Note: the PDK is modified. The flow below ran on ASAP7 with modified .lib files, in which the cells' delays, pin capacitances and power were randomly rescaled. The results are therefore not those of the original ASAP7. The other PDK files (.lef, .gds, wire RC) are unchanged.

### src/rtl/rom_stream_reader_pkg.sv
// rom_stream_reader_pkg: state encoding and FIFO sizing shared by rom_stream_reader and its FIFO
package rom_stream_reader_pkg;
  typedef enum logic [1:0] {IDLE, RUN, DRAIN} state_e;
  localparam int FIFO_DEPTH = 2;
endpackage

### src/rtl/rom_stream_reader_fifo.sv
// rom_stream_reader_fifo: 2-entry register FIFO holding {last, data}; entry 0 is always the head
//   clk, rst_n : clock, async active-low reset
//   push_i/din_i : write strobe and word; pop_i : remove head (only while non-empty)
//   count_o : occupancy 0..2; head_o : oldest entry (zero when empty after reset)
module rom_stream_reader_fifo
  import rom_stream_reader_pkg::*;
#(
  parameter int W = 9
)(
  input  logic         clk,
  input  logic         rst_n,
  input  logic         push_i,
  input  logic         pop_i,
  input  logic [W-1:0] din_i,
  output logic [1:0]   count_o,
  output logic [W-1:0] head_o
);
  logic [W-1:0] mem_q [FIFO_DEPTH];
  logic [1:0] count_q, count_d;
  logic wr_idx;
  // A simultaneous pop shifts entry 1 down, so the write slot moves one lower.
  always_comb begin
    count_d = count_q + {1'b0, push_i} - {1'b0, pop_i};
    wr_idx = pop_i ? count_q[1] : count_q[0];
  end
  always_ff @(posedge clk or negedge rst_n) begin
    if (!rst_n) begin
      mem_q <= '{default: '0};
      count_q <= '0;
    end else begin
      if (pop_i) mem_q[0] <= mem_q[1];
      if (push_i) mem_q[wr_idx] <= din_i;
      count_q <= count_d;
    end
  end
  assign count_o = count_q;
  assign head_o = mem_q[0];
endmodule

### src/rtl/rom_stream_reader.sv
// rom_stream_reader: walks consecutive addresses of a sync-read ROM and streams the words out with backpressure
//   clk, rst_n : clock, async active-low reset
//   start/start_addr/start_len : transfer request, sampled only while idle
//   busy, done : transfer in progress, one-cycle completion pulse
//   mem_addr/mem_data : ROM address (sampled every edge) and read data (valid one cycle later)
//   out_data/out_valid/out_ready/out_last : output stream, out_last marks the final word
//   out_csum : XOR of words handshaked in the current transfer, only with ROM_STREAM_READER_CSUM_EN defined
module rom_stream_reader
  import rom_stream_reader_pkg::*;
#(
  parameter int ADDR_WIDTH = 8,
  parameter int DATA_WIDTH = 8,
  parameter int LEN_WIDTH  = 9
)(
  input  logic                  clk,
  input  logic                  rst_n,
  input  logic                  start,
  input  logic [ADDR_WIDTH-1:0] start_addr,
  input  logic [LEN_WIDTH-1:0]  start_len,
  output logic                  busy,
  output logic                  done,
  output logic [ADDR_WIDTH-1:0] mem_addr,
  input  logic [DATA_WIDTH-1:0] mem_data,
  output logic [DATA_WIDTH-1:0] out_data,
  output logic                  out_valid,
  input  logic                  out_ready,
  output logic                  out_last
`ifdef ROM_STREAM_READER_CSUM_EN
  ,
  output logic [DATA_WIDTH-1:0] out_csum
`endif
);
  state_e state_q;
  logic [ADDR_WIDTH-1:0] addr_q;
  logic [LEN_WIDTH-1:0] cnt_q;
  logic busy_q, done_q, rd_pending_q, rd_last_q;
  logic [1:0] fifo_count, occ;
  logic pop, issue, drain_ok;
  assign pop = out_valid && out_ready;
  // Occupancy the FIFO will have once the in-flight read lands and this cycle's pop retires.
  assign occ = fifo_count + {1'b0, rd_pending_q} - {1'b0, pop};
  assign issue = (state_q == RUN) && (occ < 2'(FIFO_DEPTH));
  // Finish in the same cycle the final word leaves, so busy drops right after the last handshake.
  assign drain_ok = !rd_pending_q && (fifo_count == 2'd0 || (fifo_count == 2'd1 && pop));
  always_ff @(posedge clk or negedge rst_n) begin
    if (!rst_n) begin
      state_q <= IDLE;
      addr_q <= '0;
      cnt_q <= '0;
      busy_q <= 1'b0;
      done_q <= 1'b0;
      rd_pending_q <= 1'b0;
      rd_last_q <= 1'b0;
    end else begin
      done_q <= 1'b0;
      rd_pending_q <= issue;
      rd_last_q <= issue && cnt_q == LEN_WIDTH'(1);
      case (state_q)
        IDLE: if (start) begin
          addr_q <= start_addr;
          cnt_q <= start_len;
          state_q <= (start_len != '0) ? RUN : IDLE;
          busy_q <= start_len != '0;
          done_q <= start_len == '0;
        end
        RUN: if (issue) begin
          addr_q <= addr_q + ADDR_WIDTH'(1);
          cnt_q <= cnt_q - LEN_WIDTH'(1);
          if (cnt_q == LEN_WIDTH'(1)) state_q <= DRAIN;
        end
        DRAIN: if (drain_ok) begin
          state_q <= IDLE;
          busy_q <= 1'b0;
          done_q <= 1'b1;
        end
        default: state_q <= IDLE;
      endcase
    end
  end
  rom_stream_reader_fifo #(.W(DATA_WIDTH + 1)) u_fifo (
    .clk     (clk),
    .rst_n   (rst_n),
    .push_i  (rd_pending_q),
    .pop_i   (pop),
    .din_i   ({rd_last_q, mem_data}),
    .count_o (fifo_count),
    .head_o  ({out_last, out_data})
  );
  assign out_valid = fifo_count != 2'd0;
  assign busy = busy_q;
  assign done = done_q;
  assign mem_addr = addr_q;
`ifdef ROM_STREAM_READER_CSUM_EN
  logic [DATA_WIDTH-1:0] csum_q;
  always_ff @(posedge clk or negedge rst_n) begin
    if (!rst_n) csum_q <= '0;
    else if (state_q == IDLE && start) csum_q <= '0;
    else if (pop) csum_q <= csum_q ^ out_data;
  end
  assign out_csum = csum_q;
`endif
endmodule

### config.mk
export PLATFORM = asap7
export DESIGN_NAME = rom_stream_reader
export DESIGN_NICKNAME = d
export VERILOG_FILES = /design/src/rtl/rom_stream_reader_pkg.sv /design/src/rtl/rom_stream_reader_fifo.sv /design/src/rtl/rom_stream_reader.sv
export SDC_FILE = /design/constraint.sdc
export NUM_CORES = 1
export LEC_CHECK = 0
export BC_NLDM_LIB_FILES = /design/modified/asap7sc7p5t_AO_RVT_FF_nldm_211120.lib /design/modified/asap7sc7p5t_INVBUF_RVT_FF_nldm_220122.lib /design/modified/asap7sc7p5t_OA_RVT_FF_nldm_211120.lib /design/modified/asap7sc7p5t_SIMPLE_RVT_FF_nldm_211120.lib /design/modified/asap7sc7p5t_SEQ_RVT_FF_nldm_220123.lib
export BUFFER_PORTS_ARGS = -buffer_cell BUFx2_ASAP7_75t_R
export CAP_MARGIN = 40
export CORE_MARGIN = 1
export CORE_UTILIZATION = 35
export CORNER = BC
export CTS_BUF_LIST = BUFx16f_ASAP7_75t_R
export CTS_CLUSTER_SIZE = 16
export DETAILED_ROUTE_END_ITERATION = 10
export PLACE_DENSITY_LB_ADDON = 0.05
export SLEW_MARGIN = 20
export SYNTH_ARGS = -nofsm -noshare
export SYNTH_HDL_FRONTEND = slang
export SYNTH_HIERARCHICAL = 1
export SYNTH_MINIMUM_KEEP_SIZE = 0
export SYNTH_SLANG_ARGS = --single-unit
### constraint.sdc
# times in ps, capacitances in fF
create_clock -name clk -period 230 [get_ports clk]
set_input_delay 46 -clock clk [delete_from_list [all_inputs] [get_ports clk]]
set_output_delay 46 -clock clk [all_outputs]
set_load 1 [all_outputs]
### asap7_excerpts/config.mk
# From asap7/config.mk (excerpt)
# The design's config.mk overrides what is set with ?=.
export DONT_USE_CELLS          = *x1p*_ASAP7* *xp*_ASAP7*
export DONT_USE_CELLS          += SDF* ICG*
export IO_PLACER_H             ?= M4
export IO_PLACER_V             ?= M5
export MIN_ROUTING_LAYER       ?= M2
export MIN_CLK_ROUTING_LAYER   ?= M4
export MAX_ROUTING_LAYER       ?= M7
### asap7_excerpts/tech.lef
# From asap7/lef/asap7_tech_1x_201209.lef (excerpt)
LAYER M2
  TYPE ROUTING ;
  DIRECTION HORIZONTAL ;
  WIDTH 0.018 ;
  PITCH 0.045 0.036 ;
END M2
LAYER M3
  TYPE ROUTING ;
  DIRECTION VERTICAL ;
  PITCH 0.036 ;
  WIDTH 0.018 ;
END M3
LAYER M4
  TYPE ROUTING ;
  DIRECTION HORIZONTAL ;
  PITCH 0.048 ;
  WIDTH 0.024 ;
END M4
LAYER M5
  TYPE ROUTING ;
  DIRECTION VERTICAL ;
  PITCH 0.048 ;
  WIDTH 0.024 ;
END M5
LAYER M6
  TYPE ROUTING ;
  DIRECTION HORIZONTAL ;
  PITCH 0.064 ;
  WIDTH 0.032 ;
END M6
LAYER M7
  TYPE ROUTING ;
  DIRECTION VERTICAL ;
  PITCH 0.064 ;
  WIDTH 0.032 ;
  TYPE ROUTING ;
  DIRECTION VERTICAL ;
END M7
# From asap7/lef/asap7sc7p5t_28_R_1x_220121a.lef (excerpt)
SITE asap7sc7p5t
  CLASS CORE ;
  SIZE 0.054 BY 0.270 ;
END asap7sc7p5t
### asap7_excerpts/setRC.tcl
# From asap7/setRC.tcl (excerpt)
# kohm/um and fF/um, for estimates until the routed wires are extracted.
set_layer_rc -layer M2 -resistance 4.62311E-02 -capacitance 1.84542E-01
set_layer_rc -layer M3 -resistance 3.63251E-02 -capacitance 1.53955E-01
set_layer_rc -layer M4 -resistance 2.03083E-02 -capacitance 1.89434E-01
set_layer_rc -layer M5 -resistance 1.93005E-02 -capacitance 1.71593E-01
set_layer_rc -layer M6 -resistance 1.18619E-02 -capacitance 1.76146E-01
set_layer_rc -layer M7 -resistance 1.25311E-02 -capacitance 1.47030E-01
set_wire_rc -signal -resistance 3.23151E-02 -capacitance 1.73323E-01
set_wire_rc -clock -resistance 5.13971E-02 -capacitance 1.44549E-01
### asap7_excerpts/modified/cells.lib
/* Modified .lib (not the original ASAP7 values) */
/* An excerpt, not the whole library; the values are the modified ones that the flow read. It holds,
   for a selection of cell families, the type with the most instances after synthesis. Some cells of
   the worst setup path after synthesis are included. Some of that path's arcs have their delay
   table, with only the index points near the path's slews and loads. Of an arc's conditions, only
   those that set its delay on the path are kept. The other tables are samples, cut to their first
   index points. Units and nominal conditions, the same in each file, are given once. Other cells,
   attributes and tables are omitted. */
/* /design/modified/asap7sc7p5t_AO_RVT_FF_nldm_211120.lib (modified) */
library (asap7sc7p5t_AO_RVT_FF_nldm_211120) {
  delay_model : table_lookup;
  capacitive_load_unit (1,ff);
  leakage_power_unit : "1pW";
  time_unit : "1ps";
  voltage_unit : "1V";
  input_threshold_pct_fall : 50;
  input_threshold_pct_rise : 50;
  nom_voltage : 0.77;
  output_threshold_pct_fall : 50;
  output_threshold_pct_rise : 50;
  slew_lower_threshold_pct_fall : 10;
  slew_lower_threshold_pct_rise : 10;
  slew_upper_threshold_pct_fall : 90;
  slew_upper_threshold_pct_rise : 90;
  lu_table_template (delay_template_7x7_x1) {
    variable_1 : input_net_transition;
    variable_2 : total_output_net_capacitance;
  }
  cell (AO211x2_ASAP7_75t_R) {
    area : 0.23328;
    pin (Y) {
      direction : output;
      function : "(A1 * A2) + (B) + (C)";
      timing () {
        related_pin : "C";
        timing_sense : positive_unate;
        timing_type : combinational;
        when : "(A1 * !A2 * !B)";
        cell_fall (delay_template_7x7_x1) {
          index_1 ("5, 10, 20");
          index_2 ("1.44, 2.88");
          values ( \
            "14.2801, 16.4985", \
            "15.5131, 17.7335", \
            "17.9178, 20.1241" \
          );
        }
      }
    }
    pin (A1) {
      direction : input;
      capacitance : 1.04899;
    }
    pin (A2) {
      direction : input;
      capacitance : 0.994018;
    }
    pin (B) {
      direction : input;
      capacitance : 0.948973;
    }
    pin (C) {
      direction : input;
      capacitance : 0.991268;
    }
  }
  cell (AOI22x1_ASAP7_75t_R) {
    area : 0.1458;
    leakage_power () {
      value : 103.071;
    }
    pin (Y) {
      direction : output;
      function : "(!A1 * !B1) + (!A1 * !B2) + (!A2 * !B1) + (!A2 * !B2)";
    }
    pin (A1) {
      direction : input;
      capacitance : 1.25886;
    }
    pin (A2) {
      direction : input;
      capacitance : 1.40171;
    }
    pin (B1) {
      direction : input;
      capacitance : 1.15835;
    }
    pin (B2) {
      direction : input;
      capacitance : 1.31099;
    }
  }
}
/* /design/modified/asap7sc7p5t_INVBUF_RVT_FF_nldm_220122.lib (modified) */
library (asap7sc7p5t_INVBUF_RVT_FF_nldm_211120) {
  lu_table_template (delay_template_7x7_x1) {
    variable_1 : input_net_transition;
    variable_2 : total_output_net_capacitance;
  }
  power_lut_template (power_template_7x7_x1) {
    variable_1 : input_transition_time;
    variable_2 : total_output_net_capacitance;
  }
  cell (BUFx2_ASAP7_75t_R) {
    area : 0.0729;
    leakage_power () {
      value : 43.4893;
    }
    pin (Y) {
      direction : output;
      function : "A";
    }
    pin (A) {
      direction : input;
      capacitance : 0.732843;
    }
  }
  cell (BUFx6f_ASAP7_75t_R) {
    area : 0.1458;
    pin (Y) {
      direction : output;
      function : "A";
      timing () {
        related_pin : "A";
        timing_sense : positive_unate;
        timing_type : combinational;
        cell_fall (delay_template_7x7_x1) {
          index_1 ("5, 10");
          index_2 ("2.88, 5.76, 11.52");
          values ( \
            "8.97982, 10.2356, 12.3459", \
            "10.2911, 11.5378, 13.6637" \
          );
        }
      }
    }
    pin (A) {
      direction : input;
      capacitance : 1.69311;
    }
  }
  cell (INVx1_ASAP7_75t_R) {
    area : 0.04374;
    leakage_power () {
      value : 17.6127;
    }
    pin (Y) {
      direction : output;
      function : "!A";
      timing () {
        related_pin : "A";
        timing_sense : negative_unate;
        timing_type : combinational;
        cell_fall (delay_template_7x7_x1) {
          index_1 ("10, 20, 40");
          index_2 ("1.44, 2.88, 5.76, 11.52");
          values ( \
            "5.7938, 8.29988, 13.1215, 22.8167", \
            "7.41695, 10.482, 15.5119, 25.1378", \
            "9.50219, 13.6468, 19.8924, 29.862" \
          );
        }
      }
      internal_power () {
        related_pin : "A";
        rise_power (power_template_7x7_x1) {
          index_1 ("5, 10");
          index_2 ("0.72, 1.44");
          values ( \
            "0.249782, 0.257253", \
            "0.240498, 0.244994" \
          );
        }
      }
    }
    pin (A) {
      direction : input;
      capacitance : 0.752088;
    }
  }
}
/* /design/modified/asap7sc7p5t_OA_RVT_FF_nldm_211120.lib (modified) */
library (asap7sc7p5t_OA_RVT_FF_nldm_211120) {
  lu_table_template (delay_template_7x7_x1) {
    variable_1 : input_net_transition;
    variable_2 : total_output_net_capacitance;
  }
  power_lut_template (power_template_7x7_x1) {
    variable_1 : input_transition_time;
    variable_2 : total_output_net_capacitance;
  }
  cell (OA21x2_ASAP7_75t_R) {
    area : 0.10206;
    leakage_power () {
      value : 53.2769;
    }
    pin (Y) {
      direction : output;
      function : "(A1 * B) + (A2 * B)";
      timing () {
        related_pin : "B";
        timing_sense : positive_unate;
        timing_type : combinational;
        when : "(A1 * !A2)";
        cell_rise (delay_template_7x7_x1) {
          index_1 ("10, 20");
          index_2 ("1.44, 2.88");
          values ( \
            "9.76906, 11.2222", \
            "10.791, 12.2421" \
          );
        }
      }
      internal_power () {
        related_pin : "B";
        when : "(!A1 * A2)";
        rise_power (power_template_7x7_x1) {
          index_1 ("5, 10, 20");
          index_2 ("1.44, 2.88, 5.76");
          values ( \
            "0.207834, 0.217452, 0.22817", \
            "0.202186, 0.211166, 0.222454", \
            "0.197634, 0.20406, 0.208018" \
          );
        }
      }
    }
    pin (A1) {
      direction : input;
      capacitance : 0.51942;
    }
    pin (A2) {
      direction : input;
      capacitance : 0.544732;
    }
    pin (B) {
      direction : input;
      capacitance : 0.53451;
    }
  }
}
/* /design/modified/asap7sc7p5t_SIMPLE_RVT_FF_nldm_211120.lib (modified) */
library (asap7sc7p5t_SIMPLE_RVT_FF_nldm_250407) {
  lu_table_template (delay_template_7x7) {
    variable_1 : input_net_transition;
    variable_2 : total_output_net_capacitance;
  }
  cell (AND2x4_ASAP7_75t_R) {
    area : 0.1458;
    pin (Y) {
      direction : output;
      function : "(A * B)";
      timing () {
        related_pin : "B";
        timing_sense : positive_unate;
        timing_type : combinational;
        cell_fall (delay_template_7x7) {
          index_1 ("10, 20, 40");
          index_2 ("2.88, 5.76, 11.52");
          values ( \
            "13.7038, 15.7214, 19.1833", \
            "16.5486, 18.566, 22.0436", \
            "20.7903, 22.9178, 26.4987" \
          );
        }
      }
    }
    pin (A) {
      direction : input;
      capacitance : 1.11701;
    }
    pin (B) {
      direction : input;
      capacitance : 1.07643;
    }
  }
  cell (AND3x1_ASAP7_75t_R) {
    area : 0.08748;
    cell_leakage_power : 29.6619;
    leakage_power () {
      value : 29.6619;
    }
    pin (Y) {
      direction : output;
      function : "(A * B * C)";
    }
    pin (A) {
      direction : input;
      capacitance : 0.646789;
    }
    pin (B) {
      direction : input;
      capacitance : 0.606323;
    }
    pin (C) {
      direction : input;
      capacitance : 0.638963;
    }
  }
  cell (NAND2x1_ASAP7_75t_R) {
    area : 0.08748;
    cell_leakage_power : 29.9393;
    leakage_power () {
      value : 29.9393;
    }
    pin (Y) {
      direction : output;
      function : "(!A) + (!B)";
      timing () {
        related_pin : "B";
        timing_sense : negative_unate;
        timing_type : combinational;
        cell_rise (delay_template_7x7) {
          index_1 ("5, 10, 20");
          index_2 ("0.72, 1.44, 2.88");
          values ( \
            "6.04272, 8.06273, 11.9089", \
            "7.56975, 9.6189, 13.4735", \
            "9.74481, 12.4548, 16.7469" \
          );
        }
      }
    }
    pin (A) {
      direction : input;
      capacitance : 1.18688;
    }
    pin (B) {
      direction : input;
      capacitance : 1.1886;
    }
  }
  cell (NOR2x1_ASAP7_75t_R) {
    area : 0.08748;
    cell_leakage_power : 31.6523;
    leakage_power () {
      value : 31.6523;
    }
    pin (Y) {
      direction : output;
      function : "(!A * !B)";
      timing () {
        related_pin : "A";
        timing_sense : negative_unate;
        timing_type : combinational;
        cell_rise (delay_template_7x7) {
          index_1 ("5, 10, 20");
          index_2 ("0.72, 1.44");
          values ( \
            "4.87375, 6.23068", \
            "5.74918, 7.14942", \
            "6.87701, 8.54648" \
          );
        }
      }
    }
    pin (A) {
      direction : input;
      capacitance : 1.34001;
    }
    pin (B) {
      direction : input;
      capacitance : 1.35815;
    }
  }
  cell (OR2x2_ASAP7_75t_R) {
    area : 0.08748;
    pin (Y) {
      direction : output;
      function : "(A) + (B)";
      timing () {
        related_pin : "A";
        timing_sense : positive_unate;
        timing_type : combinational;
        cell_fall (delay_template_7x7) {
          index_1 ("5, 10, 20");
          index_2 ("1.44, 2.88, 5.76");
          values ( \
            "11.8003, 13.5449, 16.4526", \
            "12.6423, 14.3855, 17.297", \
            "14.2291, 15.9729, 18.8812" \
          );
        }
      }
    }
    pin (A) {
      direction : input;
      capacitance : 0.643013;
    }
    pin (B) {
      direction : input;
      capacitance : 0.640687;
    }
  }
  cell (OR3x1_ASAP7_75t_R) {
    area : 0.08748;
    cell_leakage_power : 30.5788;
    leakage_power () {
      value : 30.5788;
    }
    pin (Y) {
      direction : output;
      function : "(A) + (B) + (C)";
    }
    pin (A) {
      direction : input;
      capacitance : 0.732138;
    }
    pin (B) {
      direction : input;
      capacitance : 0.686769;
    }
    pin (C) {
      direction : input;
      capacitance : 0.72382;
    }
  }
  cell (TIEHIx1_ASAP7_75t_R) {
    area : 0.04374;
    cell_leakage_power : 0.67458;
    leakage_power () {
      value : 0.67458;
    }
    pin (H) {
      direction : output;
      function : "1";
    }
  }
  cell (XNOR2x2_ASAP7_75t_R) {
    area : 0.16038;
    cell_leakage_power : 128.123;
    leakage_power () {
      value : 128.123;
    }
    pin (Y) {
      direction : output;
      function : "(A * B) + (!A * !B)";
      timing () {
        related_pin : "A";
        timing_sense : non_unate;
        timing_type : combinational;
        cell_rise (delay_template_7x7) {
          index_1 ("5, 10");
          index_2 ("1.44, 2.88");
          values ( \
            "14.1, 15.6418", \
            "14.8857, 16.4312" \
          );
        }
      }
    }
    pin (A) {
      direction : input;
      capacitance : 0.941549;
    }
    pin (B) {
      direction : input;
      capacitance : 0.882476;
    }
  }
}
/* /design/modified/asap7sc7p5t_SEQ_RVT_FF_nldm_220123.lib (modified) */
library (asap7sc7p5t_SEQ_RVT_FF_nldm_220123) {
  lu_table_template (delay_template_7x7) {
    variable_1 : input_net_transition;
    variable_2 : total_output_net_capacitance;
  }
  power_lut_template (passive_power_template_7x1) {
    variable_1 : input_transition_time;
  }
  cell (DFFASRHQNx1_ASAP7_75t_R) {
    area : 0.37908;
    leakage_power () {
      value : 108.682;
    }
    pin (QN) {
      direction : output;
      function : "IQN";
      timing () {
        related_pin : "CLK";
        timing_sense : non_unate;
        timing_type : rising_edge;
        cell_rise (delay_template_7x7) {
          index_1 ("5, 10, 20");
          index_2 ("1.44, 2.88, 5.76");
          values ( \
            "36.4282, 41.6749, 50.3851", \
            "37.8009, 43.0501, 51.7585", \
            "40.2383, 45.487, 54.1981" \
          );
        }
      }
    }
    pin (CLK) {
      direction : input;
      capacitance : 0.447805;
      internal_power () {
        when : "(!D * !RESETN * !SETN * !QN)";
        rise_power (passive_power_template_7x1) {
          index_1 ("5, 10");
          values ( \
            "0.32112, 0.316474" \
          );
        }
      }
    }
    pin (D) {
      direction : input;
      capacitance : 0.554852;
    }
    pin (RESETN) {
      direction : input;
      capacitance : 0.714589;
    }
    pin (SETN) {
      direction : input;
      capacitance : 1.03637;
    }
    ff (IQN,IQNN) {
      clear : "!SETN";
      clocked_on : "CLK";
      next_state : "!D";
      preset : "!RESETN";
    }
  }
}
(results with the modified .lib)
---- Word level (Yosys, flattened, before mapping) ----
Cells that the tools add are included.
word-level totals
  logic and storage cells ................. 68
  output and inout port bits .............. 20
  input bits .............................. 29
  bits in registers ....................... 43
operators by class
  add/sub/neg operators ................... 4
  bitwise logic cells ..................... 1
  muxes and demuxes ....................... 24
  equality and inequality tests ........... 8
  reduce and logical (&&, ||, !) cells .... 18
  $lt $le $gt $ge ......................... 3
operators by type and width
  cell                                                  number
  two-way mux 9 bit                                     4
  bitwise mux 18 bit                                    1
  two-way mux 18 bit                                    1
  case mux 9 bit (2 select lines)                       1
  two-way mux 8 bit                                     2
  case mux 8 bit (2 select lines)                       1
  demux 9 bit (select 1 bit)                            1
  equality test 9 x 1 -> 1 bit (second input constant)  1
  logical NOT 9 bit                                     1
  nonzero test 9 bit                                    1
  subtractor 9 x 1 -> 9 bit (second input constant)     1
  adder 8 x 1 -> 8 bit (second input constant)          1
  two-way mux 2 bit                                     4
  logical AND 1 bit                                     6
  two-way mux 1 bit                                     6
  inequality test 2 bit (second input constant)         3
  case mux 2 bit (3 select lines)                       1
  AND reduction 3 bit                                   2
  nonzero test 2 bit                                    3
  equality test 2 x 1 -> 1 bit (second input constant)  2
  logical NOT 2 bit                                     2
  case mux 1 bit (2 select lines)                       2
  AND reduction 4 bit                                   1
  adder 2 x 1 -> 2 bit                                  1
  other kinds (9)                                       9

---- Longest topological paths before layout ----
  depth in word-level cells ............... 10
  mapped depth ............................ 9
  gate-level depth less buffers ........... 7

---- Hierarchy ----
Netlist, hierarchy kept.
by module, submodules not included
  module                  sequential area each (um^2)  area an instance (um^2)  instances  cells each
  rom_stream_reader       8.719                        22.672                   1          167
  rom_stream_reader_fifo  7.582                        15.921                   1          113

---- Least setup slack after synthesis ----
No wires, ideal clock.
  path type ............................... reg2reg
  start point ............................. reg u_fifo.count_q[0] (netlist: u_fifo/count_o[0])
  end point ............................... reg u_fifo/mem_q[7] (netlist bit)
  data required time ...................... 217.0 ps
  clock period less this slack ............ 167.2 ps
  cell stages (with the launch flop) ...... 10
  data arrival time ....................... 154.2 ps
  setup time .............................. 13.0 ps
  slack ................................... 62.8 ps
  path buffers ............................ 2
  cell sequence ........................... DFFASRHQNx1 INVx1 OR2x2 AND2x2 AND2x4 AO211x2 BUFx6f BUFx3 NAND2x1 OA21x2
on the way
  cells in the longest elaborated chain, start to end .. 9
  elaborated cells on any way between the ends .. 10
  those cells by class .................... order compare (2); mux (4); bitwise (1); reduce/logical (3)
ends and longest elaborated chain
  what                                                                                                                   RTL line                      text
  start: declaration                                                                                                     rom_stream_reader_fifo.sv:19  logic [1:0] count_q, count_d;
  start signal: assignment                                                                                               rom_stream_reader_fifo.sv:33  count_q <= count_d;
  nonzero test 2 bit *                                                                                                   rom_stream_reader.sv:89       assign out_valid = fifo_count != 2'd0;
  via out_valid                                                                                                          rom_stream_reader.sv:25       output logic out_valid,
  logical AND 1 bit *                                                                                                    rom_stream_reader.sv:39       assign pop = out_valid && out_ready;
  via pop                                                                                                                rom_stream_reader.sv:38       logic pop, issue, drain_ok;
  two-way mux 1 bit *                                                                                                    rom_stream_reader_fifo.sv:24  wr_idx = pop_i ? count_q[1] : count_q[0];
  inverter 1 -> 2 bit (not written as such) *                                                                            rom_stream_reader_fifo.sv:32  if (push_i) mem_q[wr_idx] <= din_i;
  greater-or-equal comparator 2 bit (not written as such) / less-than comparator 2 x 1 -> 1 bit (equally long branches)  rom_stream_reader_fifo.sv:32
  logical AND 1 bit (not written as such)                                                                                rom_stream_reader_fifo.sv:32
  two-way mux 9 bit (not written as such)                                                                                rom_stream_reader_fifo.sv:32
  demux 9 bit (select 1 bit) *                                                                                           rom_stream_reader_fifo.sv:32
  bitwise mux 18 bit *                                                                                                   rom_stream_reader_fifo.sv:32
  end signal: indexed assignment                                                                                         rom_stream_reader_fifo.sv:32
  end: declaration                                                                                                       rom_stream_reader_fifo.sv:18  logic [W-1:0] mem_q [FIFO_DEPTH];
The timed path passes the listed nets; every way through them passes the cells marked *.
A chain may end at the register's enable or synchronous reset.

---- Worst setup path after layout ----
  start point ............................. reg u_fifo.count_q[0] (netlist: u_fifo/count_o[0])
  end point ............................... reg u_fifo.mem_q, in the netlist u_fifo/head_o[1]
on the way
  cells in the longest elaborated chain, start to end .. 10
  elaborated cells on any way between the ends .. 12
  those cells by class .................... order compare (2); mux (6); bitwise (1); reduce/logical (3)
ends and longest elaborated chain
  what                                                                                                                   RTL line
  nonzero test 2 bit *                                                                                                   rom_stream_reader.sv:89
  logical AND 1 bit *                                                                                                    rom_stream_reader.sv:39
  via pop                                                                                                                rom_stream_reader.sv:38
  two-way mux 1 bit                                                                                                      rom_stream_reader_fifo.sv:24
  inverter 1 -> 2 bit (not written as such)                                                                              rom_stream_reader_fifo.sv:32
  greater-or-equal comparator 2 bit (not written as such) / less-than comparator 2 x 1 -> 1 bit (equally long branches)  rom_stream_reader_fifo.sv:32
  logical AND 1 bit (not written as such)                                                                                rom_stream_reader_fifo.sv:32
  two-way mux 9 bit (not written as such)                                                                                rom_stream_reader_fifo.sv:32
  demux 9 bit (select 1 bit)                                                                                             rom_stream_reader_fifo.sv:32
  bitwise mux 18 bit                                                                                                     rom_stream_reader_fifo.sv:32
  two-way mux 18 bit *                                                                                                   rom_stream_reader_fifo.sv:32
Marks and branches as above.

---- Cells and area after synthesis, for the excerpt's cell types ----
instances and area
  cell              number  total area (um^2)
  INVx1             44      1.925
  DFFASRHQNx1       43      16.300
  OA21x2            22      2.245
  NAND2x1           22      1.925
  BUFx2             18      1.312
  AND3x1            17      1.487
  AOI22x1           12      1.750
  OR3x1             11      0.962
  BUFx6f            5       0.729
  XNOR2x2           3       0.481
  OR2x2             3       0.262
  TIEHIx1           2       0.087
  AO211x2           1       0.233
  AND2x4            1       0.146
  NOR2x1            1       0.087
  other types (22)  75      8.661
  all cells         280     38.593

---- Worst setup path after synthesis, arc by arc ----
No wires, ideal clock.
start of the path
  path type ............................... reg2reg
  clock arrival at the launching flip-flop .. 0.0 ps
arcs
  cell         arc        transitions   slew at the input (ps)  fanout  load (fF)  cell delay (ps)  arrival at the output (ps)
  DFFASRHQNx1  CLK -> QN  rise -> rise  0.0                     4       3.17       41.2             41.2
  INVx1        A -> Y     rise -> fall  26.2                    5       3.73       13.1             54.2
  OR2x2        A -> Y     fall -> fall  17.1                    2       1.57       13.9             68.2
  AND2x2       B -> Y     fall -> fall  6.0                     4       3.29       15.5             83.7
  AND2x4       B -> Y     fall -> fall  10.6                    2       1.66       13.0             96.7
  AO211x2      C -> Y     fall -> fall  5.4                     1       1.69       14.7             111.4
  BUFx6f       A -> Y     fall -> fall  7.6                     9       10.39      12.6             124.1
  BUFx3        A -> Y     fall -> fall  9.4                     10      6.09       14.0             138.1
  NAND2x1      B -> Y     fall -> rise  10.2                    1       0.53       7.1              145.2
  OA21x2       B -> Y     rise -> rise  11.8                    1       0.55       9.1              154.2
end of the path
  data arrival time ....................... 154.2 ps
  data required time ...................... 217.0 ps
  slack ................................... 62.8 ps

(results with the modified .lib)
==> results.py <==
metrics = {
    "status": {
        "status": "finished, final reports clean",
    },
    "global_routing": {
        "grt_max_degree": 44,
        "globalRouteOverflowTotal": 0,
        "track_usage_pct": 6.46,
        "grt_pass1_wl_um": 1280,
        "first_global_vias": 2609,
    },
    "sta": {
        "skew_ps": 1.94,
        "finalHoldViolCount": 0,
        "final.period_utilization_pct": 86.8,
        "setup_viol": 0,
        "rsz0062_at_grt": "false",
        "tightest_slew_ps": 110,
        "postLayoutSetupSlackWorst_ps": 30.4,
        "maxSlewHeadroom_pct": 65.8,
        "slew_violations": 0,
        "max_freq_mhz": 5010,
        "fin_crit_ps": 200,
        "fin_tns_setup_ps": 0,
    },
    "clocking": {
        "hold_buffers": 0,
        "clk_latency_ps": 26,
        "clock_path_buffers": 2,
        "cts_setup_buffers": 0,
        "tritoncts": "built",
        "ctsHtreeMaxLevel": 2,
        "clkSinkCount": 43,
        "clockRootBuffer": "BUFx16f",
        "cts_buffers": 5,
        "clk_pin_slew_ps": 7,
        "cts_resized": 0,
    },
    "drt": {
        "dr_wl_m4_um": 64,
        "via_per_inst": 6.40,
        "wire_per_inst_um": 1.83,
        "antenna_left": 0,
        "vias": 2773,
        "route.detailed.drc": 0,
        "drtIter0Drc": 29,
        "wl_um": 792,
        "firstDrtPassIters": 3,
        "dr_wl_m3_um": 403,
        "wl_m2_um": 301,
    },
    "synth": {
        "syn_area_per_cell_um2": 0.138,
        "ys_warn_count": 33,
        "synth_comb_area_leader": "compound AO/OA/AOI/OAI gates",
        "yosysUniqueCellTypes": 37,
        "synth_xor_area_share_pct": 1.25,
        "synthSimpleGateAreaFrac_pct": 17.4,
        "synthCells": 280,
        "netlist_area_um2": 38.6,
        "synth-compound-area-share_pct": 28.2,
        "synthAdderAreaFrac_pct": 0,
        "synth_seq_cells": 43,
        "ys_seq_area_share_pct": 42.2,
    },
    "setup_path": {
        "cp-start-kind": "flop",
        "reg2reg_slack_ps": 30,
        "worstPathArrival_ps": 212,
        "cp-end-kind": "flop",
        "crit_required_ps": 243,
        "critPathMaxFanout": 10,
        "path_class": "flop to flop",
    },
    "cells_and_area": {
        "antenna_cells": 0,
        "drive_gt1_share_pct": 31.7,
        "nets": 385,
        "stdcell_count": 433,
        "fillers": 586,
        "fin_area_um2": 46.1,
        "area_delta_synth_final_pct": 19.5,
    },
    "die": {
        "core-area_um2": 107,
        "dieWidth_um": 12.5,
        "die-area_um2": 156,
        "row_count": 38,
        "die_h_um": 12.5,
        "floorplan.initialDensity_pct": 36.1,
        "io_pins": 49,
    },
    "run": {
        "drv_cap": 0,
    },
    "placed_design": {
        "placed_cell_area_um2": 44.3,
        "preCtsSetupSlack_ps": 32.8,
        "hpwl_um": 560,
        "numPortBuffers": 48,
        "dpl.cell_count": 425,
        "gp_congestion": 0.485,
    },
    "power_and_ir_drop": {
        "p_per_area_nw_per_um2": 45500,
        "p_leak_nw": 12.6,
        "ir_worst_vdd_uv": 12600,
    },
    "worst_hold_path": {
        "hold_path.class": "input port to flop",
    },
}
## synthesized netlist by cell type
master / count / share of area [%]
INVx1: 44 / 5.0
DFFASRHQNx1: 43 / 42
NAND2x1: 22 / 5.0
OA21x2: 22 / 5.8
BUFx2: 18 / 3.4
AND3x1: 17 / 3.9
AOI22x1: 12 / 4.5
OR3x1: 11 / 2.5
AO32x1: 10 / 3.0
AO21x1: 9 / 2.0
AO21x2: 9 / 2.4
OAI21x1: 9 / 2.7
AOI21x1: 5 / 1.5
BUFx6f: 5 / 1.9
AND2x2: 4 / 0.91
AO22x1: 4 / 1.4
OR4x1: 4 / 1.1
AND4x1: 3 / 0.79
NAND2x2: 3 / 1.1
OR2x2: 3 / 0.68
XNOR2x2: 3 / 1.2
AOI221x1: 2 / 1.1
OA211x2: 2 / 0.60
OAI22x1: 2 / 0.76
TIEHIx1: 2 / 0.23
AND2x4: 1 / 0.38
AND5x1: 1 / 0.30
AO211x2: 1 / 0.60
AO22x2: 1 / 0.38
AO31x2: 1 / 0.60
AO32x2: 1 / 0.34
AOI211x1: 1 / 0.45
BUFx3: 1 / 0.23
INVx4: 1 / 0.23
NOR2x1: 1 / 0.23
OR3x2: 1 / 0.26
OR5x1: 1 / 0.30
## final timing paths
kind / start / to / cells past startpoint
worst max register to register: u_fifo/count_o[0]$_DFF_PN0_ / u_fifo/head_o[1]$_DFF_PN0_ / 7
worst min-delay path: start_addr[6] / mem_addr[6]$_DFFE_PN0P_ / 3
max in group asynchronous: rst_n / mem_addr[4]$_DFFE_PN0P_ / 1
worst min register to register: busy$_DFFE_PN0P_ / busy$_DFFE_PN0P_ / 1
worst max-delay path: u_fifo/count_o[0]$_DFF_PN0_ / u_fifo/head_o[1]$_DFF_PN0_ / 7
min in group asynchronous: rst_n / u_fifo/mem_q[3]$_DFFE_PN0P_ / 1
## cells by family (layout without fill, tap and decap cells)
logic type	after synthesis	in the layout
buffers and inverters	69	105
other	2	43
AOI/OAI and AO/OA	91	91
DFF	43	43
xor gates and xnor gates	3	3
and+or+nand+nor	72	72
## through the flow
step	util [%]	power, W	hold slack, ps
3_5_place_dp	41.5	0.00175	31.7
3_3_place_gp	41.5	0.00175	31.1
5_1_grt	43.1	0.00218	27.4
4_1_cts	43.1	0.00211	27.3
2_1_floorplan	-	0.00168	29.9
6_report	43.1	0.00210	27.5
## registers in the layout, summed over array words and instances, names as in the netlist
signal and cells:
rd_pending_q 1, cnt_q 9, u_fifo/mem_q 9, rd_last_q 1, u_fifo/count_o 2, busy 1, mem_addr 8, state_q 2
done 1, u_fifo/head_o 9
## report_power, final
group	switching (W)	internal, W	total, W
logic	0.000559	0.000574	0.00113
registers	0.000138	0.000472	0.000611
clock network	0.000122	0.000234	0.000356
total	0.000819	0.00128	0.00210
## routing by layer
metal  share of wire (%)  global-route usage (%)  vias to the layer above
M1                     -                       -                     1067
M2                    38                    14.6                     1538
M3                    51                    13.2                      139
M4                   8.1                    1.99                       29
M5                   2.9                    1.68                        0
M6                     0                       0                        0
M7                     0                       0                        -
## worst max-delay path, cell delays in order, from the launching register on
cell         delay (ps)
DFFASRHQNx1          44
INVx1                14
OR2x2                14
AND2x2               20
AND2x4               16
AO21x1               32
NAND2x2              26
AO21x2               16
## final cells by class
cell class	instances	area, um2	area share (%)
clock inverter	3	0.190	0.411
timing repair buffer	52	3.85	8.35
clock buffer	5	1.60	3.48
tap	76	2.22	4.81
multi-input combinational	166	18.1	39.2
tie	43	1.88	4.08
inverter	45	2.01	4.36
sequential	43	16.3	35.3
## placed cells by master, fill, tap and decap left out, types with 2 or more instances in the layout
master,n
OR4x1,4
AO32x1,10
AO21x2,9
OAI22x1,2
BUFx3,4
AO21x1,9
NAND2x1,22
AND3x1,17
AOI22x1,12
BUFx16f,5
BUFx2,48
AOI221x1,2
AOI21x1,5
OA21x2,22
XNOR2x2,3
OR2x2,3
INVx2,2
AND2x2,4
AO22x1,4
INVx1,44
DFFASRHQNx1,43
TIEHIx1,43
AND4x1,3
OAI21x1,9
OA211x2,2
OR3x1,11
NAND2x2,3
No activity file was read; power rests on OpenSTA's default activity.
